$ cat config.mk
export PLATFORM = ihp-sg13g2
export DESIGN_NAME = in_packet_flat
export DESIGN_NICKNAME = d
export VERILOG_FILES = /design/src/rtl/in_packet_if.sv /design/src/rtl/in_packet.sv /design/src/flat_wrapper.sv
export SDC_FILE = /design/constraint.sdc
export NUM_CORES = 1
export LEC_CHECK = 0
export ABC_CLOCK_PERIOD_IN_PS = 2300
export BUFFER_PORTS_ARGS = -buffer_cell sg13g2_buf_2
export CAP_MARGIN = 20
export CELL_PAD_IN_SITES_DETAIL_PLACEMENT = 1
export CELL_PAD_IN_SITES_GLOBAL_PLACEMENT = 1
export CORE_ASPECT_RATIO = 0.5
export CORE_UTILIZATION = 39
export CTS_BUF_LIST = sg13g2_buf_8
export DETAILED_ROUTE_END_ITERATION = 16
export HOLD_SLACK_MARGIN = 0.02
export PLACE_DENSITY = 0.81
export SETUP_SLACK_MARGIN = 0.1
export SYNTH_ARGS = -nofsm -noshare
export SYNTH_HDL_FRONTEND = slang
export SYNTH_SLANG_ARGS = --single-unit
$ cat constraint.sdc
create_clock -name Clk -period 2.3 [get_ports Clk]
set_input_delay 0.115 -clock Clk [delete_from_list [all_inputs] [get_ports Clk]]
set_output_delay 0.115 -clock Clk [all_outputs]
set_load 0.02 [all_outputs]
$ cat src/rtl/in_packet_if.sv
// InBus beat interface for the packet chopper ingress: Val/Sop/Eop/Mod/Dat from the source, Rdy back.
// Mod carries the count of valid bytes on the Eop beat, counted from the most significant byte.
interface in_packet_if #(
    parameter int DATA_WIDTH = 64
);
    localparam int BYTE_W = DATA_WIDTH / 8;
    localparam int MOD_W  = $clog2(BYTE_W) + 1;

    logic                  Val;
    logic                  Sop;
    logic                  Eop;
    logic [MOD_W-1:0]      Mod;
    logic [DATA_WIDTH-1:0] Dat;
    logic                  Rdy;

    modport master (output Val, Sop, Eop, Mod, Dat, input Rdy);
    modport slave  (input Val, Sop, Eop, Mod, Dat, output Rdy);
endinterface

$ cat src/rtl/in_packet.sv
// in_packet: writes InBus packets word-by-word into the packet FIFO, zero-pads the Eop word,
// pulses InBus_Error on protocol/Mod/overflow faults. Define IN_PACKET_LEN_CHECK_EN to add the length-header check.
module in_packet #(
    parameter int DATA_WIDTH = 64
) (
    input  logic                  Clk,
    input  logic                  Rst,
    in_packet_if.slave            InBus,
    input  logic                  fifo_full,
    output logic                  fifo_wr,
    output logic [DATA_WIDTH-1:0] fifo_data_in,
    output logic                  InBus_Error,
    output logic [15:0]           pkt_count
);
    localparam int BYTE_W = DATA_WIDTH / 8;
    localparam int MOD_W  = $clog2(BYTE_W) + 1;

    typedef enum logic [1:0] {IDLE, BODY, DROP} state_t;

    state_t                state_q, state_d;
    logic                  fifo_wr_q, fifo_wr_d;
    logic [DATA_WIDTH-1:0] fifo_data_q, fifo_data_d;
    logic                  err_q, err_d;
    logic [15:0]           pkt_count_q, pkt_count_d;
    logic [15:0]           byte_cnt_q, byte_cnt_d;
`ifdef IN_PACKET_LEN_CHECK_EN
    logic [15:0]           total_len_q, total_len_d;
    logic [15:0]           len_ref;
`endif

    logic                  start_pkt, cont_pkt, mod_bad, len_bad;
    logic [MOD_W-1:0]      mod_eff;
    logic [15:0]           beat_bytes, cnt_next;

    // Keep the top n bytes, clear the rest (bytes arrive MSB-first).
    function automatic logic [DATA_WIDTH-1:0] mask_tail(input logic [DATA_WIDTH-1:0] d,
                                                        input logic [MOD_W-1:0] n);
        logic [DATA_WIDTH-1:0] r;
        r = d;
        for (int i = 0; i < BYTE_W; i++)
            if (i < BYTE_W - int'(n)) r[8*i +: 8] = 8'h00;
        return r;
    endfunction

    function automatic logic [15:0] sat_add(input logic [15:0] a, input logic [15:0] b);
        logic [16:0] s;
        s = {1'b0, a} + {1'b0, b};
        return s[16] ? 16'hFFFF : s[15:0];
    endfunction

    assign InBus.Rdy    = ~fifo_full & ~Rst;
    assign fifo_wr      = fifo_wr_q;
    assign fifo_data_in = fifo_data_q;
    assign InBus_Error  = err_q;
    assign pkt_count    = pkt_count_q;

    always_comb begin
        state_d     = state_q;
        fifo_wr_d   = 1'b0;
        fifo_data_d = fifo_data_q;
        err_d       = 1'b0;
        pkt_count_d = pkt_count_q;
        byte_cnt_d  = byte_cnt_q;
        start_pkt   = 1'b0;
        cont_pkt    = 1'b0;
        len_bad     = 1'b0;
        cnt_next    = byte_cnt_q;
`ifdef IN_PACKET_LEN_CHECK_EN
        total_len_d = total_len_q;
        len_ref     = total_len_q;
`endif
        mod_bad    = InBus.Eop && (InBus.Mod == '0 || InBus.Mod > MOD_W'(BYTE_W));
        mod_eff    = mod_bad ? MOD_W'(BYTE_W) : InBus.Mod;
        beat_bytes = InBus.Eop ? 16'(mod_eff) : 16'(BYTE_W);

        // A full FIFO on a beat that would be written aborts the packet; the rest is discarded.
        if (InBus.Val) begin
            case (state_q)
                IDLE: begin
                    if (!InBus.Sop) begin
                        err_d = 1'b1;
                    end else if (fifo_full) begin
                        err_d   = 1'b1;
                        state_d = InBus.Eop ? IDLE : DROP;
                    end else begin
                        start_pkt = 1'b1;
                    end
                end
                BODY: begin
                    if (fifo_full) begin
                        err_d   = 1'b1;
                        state_d = InBus.Eop ? IDLE : DROP;
                    end else if (InBus.Sop) begin
                        err_d     = 1'b1;
                        start_pkt = 1'b1;
                    end else begin
                        cont_pkt = 1'b1;
                    end
                end
                DROP: begin
                    if (InBus.Sop && !fifo_full) begin
                        start_pkt = 1'b1;
                    end else if (InBus.Sop) begin
                        err_d   = 1'b1;
                        state_d = InBus.Eop ? IDLE : DROP;
                    end else if (InBus.Eop) begin
                        state_d = IDLE;
                    end
                end
                default: state_d = IDLE;
            endcase
        end

        if (start_pkt || cont_pkt) begin
            fifo_wr_d   = 1'b1;
            fifo_data_d = InBus.Eop ? mask_tail(InBus.Dat, mod_eff) : InBus.Dat;
            cnt_next    = start_pkt ? beat_bytes : sat_add(byte_cnt_q, beat_bytes);
            byte_cnt_d  = cnt_next;
`ifdef IN_PACKET_LEN_CHECK_EN
            if (start_pkt) begin
                total_len_d = InBus.Dat[DATA_WIDTH-1 -: 16];
                len_ref     = InBus.Dat[DATA_WIDTH-1 -: 16];
            end
            len_bad = InBus.Eop && ((cnt_next != len_ref) || (len_ref < 16'd2));
`endif
            if (InBus.Eop) begin
                state_d = IDLE;
                if (mod_bad || len_bad) err_d = 1'b1;
                else pkt_count_d = pkt_count_q + 16'd1;
            end else begin
                state_d = BODY;
            end
        end
    end

    always_ff @(posedge Clk or posedge Rst) begin
        if (Rst) begin
            state_q     <= IDLE;
            fifo_wr_q   <= 1'b0;
            fifo_data_q <= '0;
            err_q       <= 1'b0;
            pkt_count_q <= 16'd0;
            byte_cnt_q  <= 16'd0;
`ifdef IN_PACKET_LEN_CHECK_EN
            total_len_q <= 16'd0;
`endif
        end else begin
            state_q     <= state_d;
            fifo_wr_q   <= fifo_wr_d;
            fifo_data_q <= fifo_data_d;
            err_q       <= err_d;
            pkt_count_q <= pkt_count_d;
            byte_cnt_q  <= byte_cnt_d;
`ifdef IN_PACKET_LEN_CHECK_EN
            total_len_q <= total_len_d;
`endif
        end
    end
endmodule

$ cat src/flat_wrapper.sv
// flat-port wrapper written by rule: the top's interface ports become plain ports
module in_packet_flat 
#(
    parameter int DATA_WIDTH = 64
)
  (Clk, Rst, fifo_full, fifo_wr, fifo_data_in, InBus_Error, pkt_count, InBus_Val, InBus_Sop, InBus_Eop, InBus_Mod, InBus_Dat, InBus_Rdy);
  in_packet_if #(.DATA_WIDTH(DATA_WIDTH)) InBus_i ();
  input  logic Clk;
  input  logic Rst;
  input  logic fifo_full;
  output logic fifo_wr;
  output logic [DATA_WIDTH-1:0] fifo_data_in;
  output logic InBus_Error;
  output logic [15:0] pkt_count;
  input wire logic [$bits(InBus_i.Val)-1:0] InBus_Val;
  input wire logic [$bits(InBus_i.Sop)-1:0] InBus_Sop;
  input wire logic [$bits(InBus_i.Eop)-1:0] InBus_Eop;
  input wire logic [$bits(InBus_i.Mod)-1:0] InBus_Mod;
  input wire logic [$bits(InBus_i.Dat)-1:0] InBus_Dat;
  output wire logic [$bits(InBus_i.Rdy)-1:0] InBus_Rdy;
  assign InBus_i.Val = InBus_Val;
  assign InBus_i.Sop = InBus_Sop;
  assign InBus_i.Eop = InBus_Eop;
  assign InBus_i.Mod = InBus_Mod;
  assign InBus_i.Dat = InBus_Dat;
  assign InBus_Rdy = InBus_i.Rdy;
  in_packet #(.DATA_WIDTH(DATA_WIDTH)) u_core (.Clk(Clk), .Rst(Rst), .InBus(InBus_i), .fifo_full(fifo_full), .fifo_wr(fifo_wr), .fifo_data_in(fifo_data_in), .InBus_Error(InBus_Error), .pkt_count(pkt_count));
endmodule
==> results of run 1 <==
[power by group through the flow]
stage	clock (mW)	combinational, mW	sequential [mW]
after global placement	0	0.699	2.49
final	0.930	0.716	2.48
after detailed placement	0	0.724	2.49
after global routing	1.01	0.774	2.50
after CTS	0.949	0.726	2.48
after floorplan	0	0.197	2.65
[flip-flops by register name, indices dropped and copies added (netlist names)]
| name | cells |
|---|---|
| u_core.fifo_data_in | 64 |
| u_core.fifo_wr | 1 |
| u_core.state_q | 2 |
| u_core.InBus_Error | 1 |
| u_core.pkt_count | 16 |
[path summary, 6_finish.rpt]
| path | end | slack [ps] | cells after the start |
|---|---|---|---|
| min in group asynchronous | u_core.fifo_data_in[56] | 240 | 2 |
| worst max-delay path | u_core.fifo_data_in[54] | 750 | 7 |
| max in group asynchronous | u_core.fifo_data_in[23] | 1400 | 5 |
| worst max register to register | u_core.fifo_data_in[54] | 750 | 7 |
| worst min-delay path | u_core.fifo_data_in[8] | 70 | 3 |
| worst min register to register | u_core.pkt_count[15] | 290 | 1 |
[area by class of cell]
type                            instances  area [sq um]  share of cell area, %
Sequential cell                        84          4115                  50.73
Multi-Input combinational cell        142          1613                  19.88
Timing Repair Buffer                  179          1584                  19.53
Clock buffer                           17         401.0                  4.943
Inverter                               61         333.9                  4.115
Clock inverter                         12         65.32                 0.8052
[logic make-up after synthesis]
group / after synthesis
AOI/OAI and AO/OA: 70
muxes: 9
and+or+nand+nor: 45
xor gates and xnor gates: 18
buffers and inverters: 70
DFF: 84
[through the flow]
| stage | power [mW] | cell area, sq um | setup WS (ps) | hold slack [ps] |
|---|---|---|---|---|
| floorplan | 2.847 | 6144 | 522.5 | 196.6 |
| global placement | 3.191 | 7646 | 849.2 | 275.9 |
| detailed placement | 3.218 | 7646 | 782.2 | 276.9 |
| CTS | 4.157 | 8112 | 769.6 | 56.00 |
| global route | 4.286 | 8112 | 614.1 | 50.33 |
| finish | 4.127 | 8112 | 754.5 | 66.07 |
[layout by cell type, fill, tap and decap left out, types with 5 or more instances in the layout]
cell / n
a21oi_1: 8
a22oi_1: 57
buf_1: 22
buf_2: 157
buf_8: 17
dfrbpq_1: 84
inv_1: 72
mux2_1: 9
nand2_1: 10
nand3_1: 5
nor2_1: 5
xnor2_1: 12
xor2_1: 6
[tightest hold or removal path, cell delays in order]
cell and delay, ps:
buf_2 60, a22oi_1 50, inv_1 30
[metal layers]
layer	GRT usage, %	vias up	share of wire, %
Metal4	0	0	1.0
Metal2	22.53	1374	65
Metal5	0	-	0
Metal3	9.883	34	34
Metal1	-	1464	-
==> results.json, run 1 <==
{
  "cts.path.max_buffers": 2,
  "p_per_area_nw_per_um2": 508.8,
  "fanout_violations": 1,
  "total_leakage_power_nw": 453.9,
  "p_switching_mw": 0.9066,
  "finalHoldViolations": 0,
  "coreArea_sq_um": 15400,
  "routabilityCongestion": 0.5365,
  "gr-total-overflow": 0,
  "timing.rr.start": "u_core.state_q[0]",
  "cp_data_arrival_time_ps": 1650,
  "antennaDiodeCount": 0,
  "pin_count": 157,
  "crit_path_frequent_cell": "buf_1",
  "slew_violations": 0,
  "grt_pass1_vias": 3088,
  "final_util_pct": 52.68,
  "muxShareOfSynthArea_pct": 2.659,
  "yosysWarnings": 1,
  "p_comb_share_pct": 17.4,
  "worstMarginPinSlew_ps": 365.5,
  "clock-sinks": 84,
  "cts_htree_levels": 4,
  "synth_simple_gate_area_share_pct": 7.120,
  "syn_nets": 370,
  "syn_avg_cell_area_sq_um": 20.76,
  "netlist_area_sq_um": 6144,
  "startpoint": "u_core.state_q[0]",
  "drc": 0,
  "dr.pass1.iters": 4,
  "violations": "fanout limit",
  "ys_ff_latch": 84,
  "ys.flop_type": "dfrbpq_1",
  "antenna_found_initial": 0,
  "synth_xor_area_share_pct": 4.254,
  "root_buffer": "buf_8",
  "setup_viol": 0,
  "critPathLaunchType": "flip-flop",
  "hpwlAfterDp_um": 12280,
  "io_buffers": 156,
  "max_stage_delay_ps": 310,
  "skew_ps": 3.216,
  "synth_cell_types": 29,
  "drt-metal2-wl_um": 9779,
  "crit_required_ps": 2400,
  "taps": 0,
  "cp-end-kind": "flip-flop",
  "synth_comb_area_leader": "compound AO/OA/AOI/OAI gates",
  "cap_violations": 0,
  "path_class": "reg -> reg",
  "synth_compound_area_share_pct": 12.20,
  "crit_family": "compound AO/OA/AOI/OAI gates",
  "cts_resized": 0,
  "synth_common_cells": "dfrbpq_1, inv_1, a22oi_1",
  "slew_headroom_pct": 85.42,
  "ant_nets": 0,
  "chipWidth_um": 212.5,
  "tns_ps": 0,
  "final_cells": 495,
  "cp_cell_sequence": "nand2b_2, a21o_1, buf_1, buf_1, a21oi_1, a22oi_1, inv_1",
  "grt.total_usage_pct": 7.734,
  "crit_buf_inv": 3,
  "cts.hold.buffers_added": 0,
  "wl_per_cell_um": 30.63,
  "clkPwrFrac_pct": 22.5,
  "worstPathMaxFanout": 8,
  "fillers": 1039,
  "vias_per_cell": 5.802,
  "wl_metal3_um": 5224,
  "dp.cells": 466,
  "path_clk_slew_ps": 30,
  "status": "finished with violations",
  "synth_area_leader_cell": "dfrbpq_1",
  "syn_inst": 296,
  "vias": 2872,
  "hp-start": "InBus_Dat[8]",
  "power.internal_mw": 3.220,
  "row_count": 23,
  "swShare_pct": 21.97,
  "power_frac_seq_pct": 60.1,
  "peakVddDrop_mv": 6.569,
  "synth.area.top_cells": "dfrbpq_1, a22oi_1, inv_1",
  "grt_pass1_wl_um": 22790,
  "cts_tree": "built",
  "cts_setup_buffers": 0,
  "nets": 559,
  "hp-class": "in -> reg",
  "finalCriticalPeriod_ps": 1545,
  "drive_gt1_share_pct": 35.76,
  "insertion_delay_ps": 220,
  "dieArea_sq_um": 26300,
  "wl_metal4_um": 157,
  "slowest_stage": "a21oi_1",
  "synth_most_common_cell": "dfrbpq_1",
  "synthToLayoutAreaGrowth_pct": 32.04,
  "die_h_um": 123.8,
  "grt_max_degree": 17,
  "max_freq_ghz": 0.6471,
  "synth_top_area_share_pct": 67.01,
  "rsz0062_at_grt": "false",
  "seq_area_frac_synth_pct": 67.01,
  "cts_buffers": 17,
  "finalWirelength_um": 15160,
  "drt-initial-drc-count": 140,
  "fin_crit_sh_pct": 67.19,
  "start_util_pct": 39.90
}
No activity file was read; power rests on OpenSTA's default activity.
==> inputs of run 2 (changes only) <==
Settings changed: ABC_CLOCK_PERIOD_IN_PS 2300 to 1450.
Clock period 2.3 ns to 1.45 ns, I/O delays scaled along.
==> run 2 against run 1 <==
  * Clock-buffer cell count did not move
  * The run still ends with fanout limit unresolved
  * First-iteration DRC count rose by 22%
  * Fmax rose by 26%
  * Core utilization rose by 3.3 points
  * Clock skew fell by 0.66 ps
  * Power rose by 61%
  * Via count rose by 7.1%
  * Flip-flop and latch count did not move
  * Register-to-register slack got worse by 530 ps
  * Wire length rose by 8.8%
==> results.json, run 2 (synthesized netlist as in run 1, its figures left out) <==
{
  "status": "finished with violations",
  "violations": "fanout limit",
  "setup_viol": 0,
  "pin_count": 157,
  "slowest_stage": "dfrbpq_1",
  "hold_slack_ps": 29.65,
  "dieArea_sq_um": 26300,
  "fanout_violations": 1,
  "cap_violations": 0,
  "gr-total-overflow": 0,
  "start_util_pct": 39.90,
  "power_frac_seq_pct": 59.3,
  "grt_pass1_wl_um": 24750,
  "path_class": "reg -> reg",
  "fin_crit_sh_pct": 84.53,
  "grt.total_usage_pct": 8.296,
  "finalHoldViolations": 0,
  "fillers": 994,
  "p_switching_mw": 1.476,
  "finalCriticalPeriod_ps": 1226,
  "row_count": 23,
  "wl_per_cell_um": 31.23,
  "worstMarginPinSlew_ps": 276.0,
  "vias_per_cell": 5.824,
  "antennaDiodeCount": 0,
  "skew_ps": 2.558,
  "power.internal_mw": 5.151,
  "chipWidth_um": 212.5,
  "drc": 0,
  "slew_headroom_pct": 88.99,
  "grt_max_degree": 17,
  "io_buffers": 156,
  "cp_cell_sequence": "nand2b_2, a21o_2, inv_2, and4_1, and3_1, xor2_1",
  "mostFrequentLayoutCells": "buf_2, dfrbpq_1, inv_1",
  "crit_family": "simple AND/OR/NAND/NOR gates",
  "slew_violations": 0,
  "clock-sinks": 84,
  "grt_pass1_vias": 3259,
  "coreArea_sq_um": 15400,
  "drive_gt1_share_pct": 36.55,
  "largest_reg_flops": 64,
  "vias": 3075,
  "clkPwrFrac_pct": 22.6,
  "nets": 592,
  "critPathLaunchType": "flip-flop",
  "ant_nets": 0,
  "cts_tree": "built",
  "p_comb_share_pct": 18.1,
  "path_clk_slew_ps": 30,
  "crit_buf_inv": 1,
  "hp-class": "in -> reg",
  "cp-end-kind": "flip-flop",
  "swShare_pct": 22.28,
  "insertion_delay_ps": 230,
  "layout_commonest_cell": "buf_2",
  "total_leakage_power_nw": 434.6,
  "fin_ws_ps": 224.3,
  "max_freq_ghz": 0.8159,
  "cts.path.max_buffers": 2,
  "taps": 0,
  "drt-initial-drc-count": 171,
  "dpl_worst_slack_ps": 146.5,
  "die_h_um": 123.8,
  "root_buffer": "buf_8",
  "cp_data_arrival_time_ps": 1330,
  "antenna_found_initial": 0,
  "final_util_pct": 55.96,
  "crit_required_ps": 1550,
  "rsz0062_at_grt": "false",
  "dr.pass1.iters": 4,
  "p_per_area_nw_per_um2": 769.2,
  "finalWirelength_um": 16490,
  "cts_htree_levels": 4,
  "cts_buffers": 17,
  "peakVddDrop_mv": 6.344,
  "max_stage_delay_ps": 210,
  "worstPathMaxFanout": 8,
  "tns_ps": 0,
  "synthToLayoutAreaGrowth_pct": 40.25,
  "hpwlAfterDp_um": 12490,
  "routabilityCongestion": 0.5304
}
-- run 2: changes by cell type in the layout (fill, tap and decap cells not counted), moves of 3 or more --
cell	previous run	this run
dlygate4sd3_1	0	24
a21oi_1	8	5
a21oi_2	0	3
buf_2	157	165
-- run 2: cell type report --
type | count | area [sq um] | area share [%]
flip-flops and latches | 84 | 4115 | 47.76
repair buffers | 212 | 2063 | 23.94
multi-input cells | 142 | 1637 | 18.99
clock buffers | 17 | 401.0 | 4.654
inverters | 61 | 335.7 | 3.896
clock inverters | 12 | 65.32 | 0.7581
-- run 2: timing repair --
| item | 4_1_cts | 5_1_grt |
|---|---|---|
| gates resized for setup | 0 | 12 |
| endpoints found under the setup margin | 0 | 50 |
| hold buffers | 22 | 2 |
| endpoints found under the hold margin | 22 | 2 |
| setup buffers | 0 | 1 |
-- run 2: power by group through the flow --
stage | logic, mW | clock network, mW | registers, mW
global route | 1.30 | 1.62 | 3.97
CTS | 1.19 | 1.52 | 3.93
finish | 1.20 | 1.50 | 3.93
floorplan | 0.313 | 0 | 4.19
global placement | 1.11 | 0 | 3.95
detailed placement | 1.16 | 0 | 3.95
-- run 2: worst paths after layout --
| kind | start | endpoint | slack (ps) | cells past startpoint |
|---|---|---|---|---|
| min reg2reg | u_core.pkt_count[15] | u_core.pkt_count[15] | 280 | 1 |
| max in group asynchronous | Rst | u_core.fifo_data_in[15] | 940 | 4 |
| min in group asynchronous | Rst | u_core.fifo_data_in[35] | 200 | 3 |
| min | InBus_Dat[1] | u_core.fifo_data_in[1] | 30 | 3 |
| max reg2reg | u_core.state_q[0] | u_core.pkt_count[6] | 220 | 6 |
| max | u_core.state_q[0] | u_core.pkt_count[6] | 220 | 6 |
-- run 2: stage by stage --
step	power, mW	cells	instance area, sq um
3_5_place_dp	5.106	474	7713
2_1_floorplan	4.507	296	6145
5_1_grt	6.893	528	8617
6_report	6.628	528	8617
3_3_place_gp	5.065	474	7713
4_1_cts	6.648	525	8539
-- run 2: metal layers --
layer | global-route usage (%) | vias to the layer above | wire, um | part of all wire [%]
Metal2 | 24.12 | 1496 | 10610 | 64
Metal5 | 0 | - | 0 | 0
Metal1 | - | 1540 | - | -
Metal3 | 10.48 | 39 | 5567 | 34
Metal4 | 0.2027 | 0 | 311 | 1.9
-- run 2: worst register-to-register path, stage by stage, from the launching register on --
cell      delay (ps)
dfrbpq_1         210
nand2b_2         150
a21o_2           190
inv_2             90
and4_1           210
and3_1           150
xor2_1            90
==> inputs of run 3 (changes only) <==
Settings changed: ABC_CLOCK_PERIOD_IN_PS 1450 to 1100, CORE_UTILIZATION 39 to 35, PLACE_DENSITY 0.81 to 0.77.
Clock period 1.45 ns to 1.1 ns, I/O delays scaled along.
==> run 3 against run 2 <==
  * The run ends with fanout limit, setup timing unresolved
  * Sequential power rose by 33%
  * Sequential share of layout area fell by 6.3 points
  * Flip-flop and latch count did not move
  * Final cell count rose by 14%
  * Critical endpoint is now u_core.fifo_data_in[28]
  * Largest power group unchanged
  * Highest routed layer is now Metal5
==> results.json, run 3 (synthesized netlist as in run 1, its figures left out) <==
{
  "largest_reg_flops": 64,
  "finalWirelength_um": 21470,
  "cts.path.max_buffers": 2,
  "finalPower_mw": 9.171,
  "cts_tree": "built",
  "hp-start": "InBus_Dat[62]",
  "worstPathMaxFanout": 8,
  "grt_max_degree": 17,
  "dieArea_sq_um": 28620,
  "dpl-instance-area_sq_um": 8107,
  "total_leakage_power_nw": 460.9,
  "dp.cells": 501,
  "drt-initial-drc-count": 171,
  "busiest_layer": "Metal2",
  "ant_nets": 0,
  "vias_per_cell": 5.933,
  "fillers": 1065,
  "rsz0062_at_grt": "true",
  "crit_required_ps": 1200,
  "hp-class": "in -> reg",
  "final_cells": 601,
  "critPathLaunchType": "flip-flop",
  "fanout_violations": 1,
  "synthToLayoutAreaGrowth_pct": 62.20,
  "cap_violations": 0,
  "cp-end-kind": "flip-flop",
  "start_util_pct": 36.27,
  "reg2reg_to": "u_core.fifo_data_in[28]",
  "wl_metal4_um": 1169,
  "status": "finished with violations",
  "peakVddDrop_mv": 10.00,
  "path_class": "reg -> reg",
  "finalHoldViolations": 0,
  "finalCriticalPeriod_ps": 1180,
  "startpoint": "u_core.state_q[1]",
  "cts_buffers": 17,
  "fin_crit_sh_pct": 107.2,
  "timing.rr.start": "u_core.state_q[1]",
  "routabilityCongestion": 0.4911,
  "slew_violations": 0,
  "whs_endpoint": "u_core.fifo_data_in[62]",
  "chipWidth_um": 222.4,
  "p_per_area_nw_per_um2": 920.4,
  "taps": 0,
  "insertion_delay_ps": 220,
  "tns_ps": -985.8,
  "wl_metal3_um": 7545,
  "grt.total_usage_pct": 9.243,
  "slew_headroom_pct": 88.58,
  "antennaDiodeCount": 0,
  "row_count": 24,
  "fin_ws_ps": -79.67,
  "grt_pass1_vias": 3718,
  "grtUsagemetal3_pct": 11.77,
  "wl_per_cell_um": 35.72,
  "grt_use_metal4_pct": 0.7801,
  "drt-metal2-wl_um": 12750,
  "dpl_worst_slack_ps": -47.41,
  "gr-total-overflow": 0,
  "io_buffers": 156,
  "drive_gt1_share_pct": 38.94,
  "cp_data_arrival_time_ps": 1280,
  "design_area_sq_um": 9965,
  "final_util_pct": 58.83,
  "drc": 0,
  "grt.metal2_usage_pct": 26.37,
  "root_buffer": "buf_8",
  "hold_slack_ps": 37.32,
  "worstMarginPinSlew_ps": 286.3,
  "violations": "fanout limit, setup timing",
  "cts_htree_levels": 4,
  "antenna_found_initial": 0,
  "setup_viol": 40,
  "mostFrequentLayoutCells": "buf_2, dfrbpq_1, inv_1",
  "die_h_um": 128.7,
  "coreArea_sq_um": 16940,
  "path_clk_slew_ps": 30,
  "layout_commonest_cell": "buf_2",
  "r2r_setup_slack_ps": -80,
  "nets": 663,
  "hpwlAfterDp_um": 12910,
  "hold_path_depth": 2,
  "grt_pass1_wl_um": 28990,
  "vias": 3566,
  "dr.pass1.iters": 4,
  "clock-sinks": 84,
  "r2r_cells": 8,
  "max_freq_ghz": 0.8477,
  "skew_ps": 4.398,
  "pin_count": 157
}
[run 3: cell count changes in the layout (fill, tap and decap cells not counted), sizes merged]
| cell | before | now |
|---|---|---|
| buf | 205 | 242 |
| dlygate4sd3 | 24 | 58 |
| inv | 73 | 75 |
[run 3: worst max-delay path by stage]
| stage | end | slack, ps | cells past startpoint |
|---|---|---|---|
| after global placement | u_core.fifo_data_in[42] | -20 | 7 |
| final | u_core.fifo_data_in[28] | -80 | 8 |
| after detailed placement | u_core.fifo_data_in[17] | -50 | 7 |
| after floorplan | u_core.pkt_count[15] | 20 | 5 |
| after global routing | u_core.fifo_data_in[28] | -130 | 8 |
| after CTS | u_core.pkt_count[12] | 10 | 6 |
[run 3: area by class of cell]
type	count	area, sq um	share of cell area, %
Clock inverter	14	76.20	0.7647
Inverter	61	346.6	3.478
Timing Repair Buffer	283	3324	33.36
Clock buffer	17	401.0	4.024
Multi-Input combinational cell	142	1687	16.93
Sequential cell	84	4130	41.44
[run 3: power by group]
part / internal (mW) / switching (mW)
Sequential: 4.97 / 0.256
Clock: 1.16 / 0.886
Combinational: 0.861 / 1.04
[run 3: metal layers]
layer	part of all wire, %	vias to the layer above
Metal5	0.037	-
Metal1	-	1679
Metal4	5.4	3
Metal2	59	1774
Metal3	35	110
[run 3: what timing repair did]
| item | CTS | global route |
|---|---|---|
| endpoints found under the hold margin | 55 | 3 |
| pin swaps | 29 | 44 |
| setup buffers | 8 | 3 |
| endpoints found under the setup margin | 74 | 79 |
| cloned | 0 | 0 |
| resized for setup | 33 | 14 |
| hold buffers | 55 | 3 |
[run 3: critical path, cell delays in order, from the launching register on]
cell and delay [ps]:
dfrbpq_1 180, nand2b_2 120, a21o_2 170, buf_4 100, inv_8 40, buf_1 90, and2_2 180, a22oi_1 110
inv_1 70
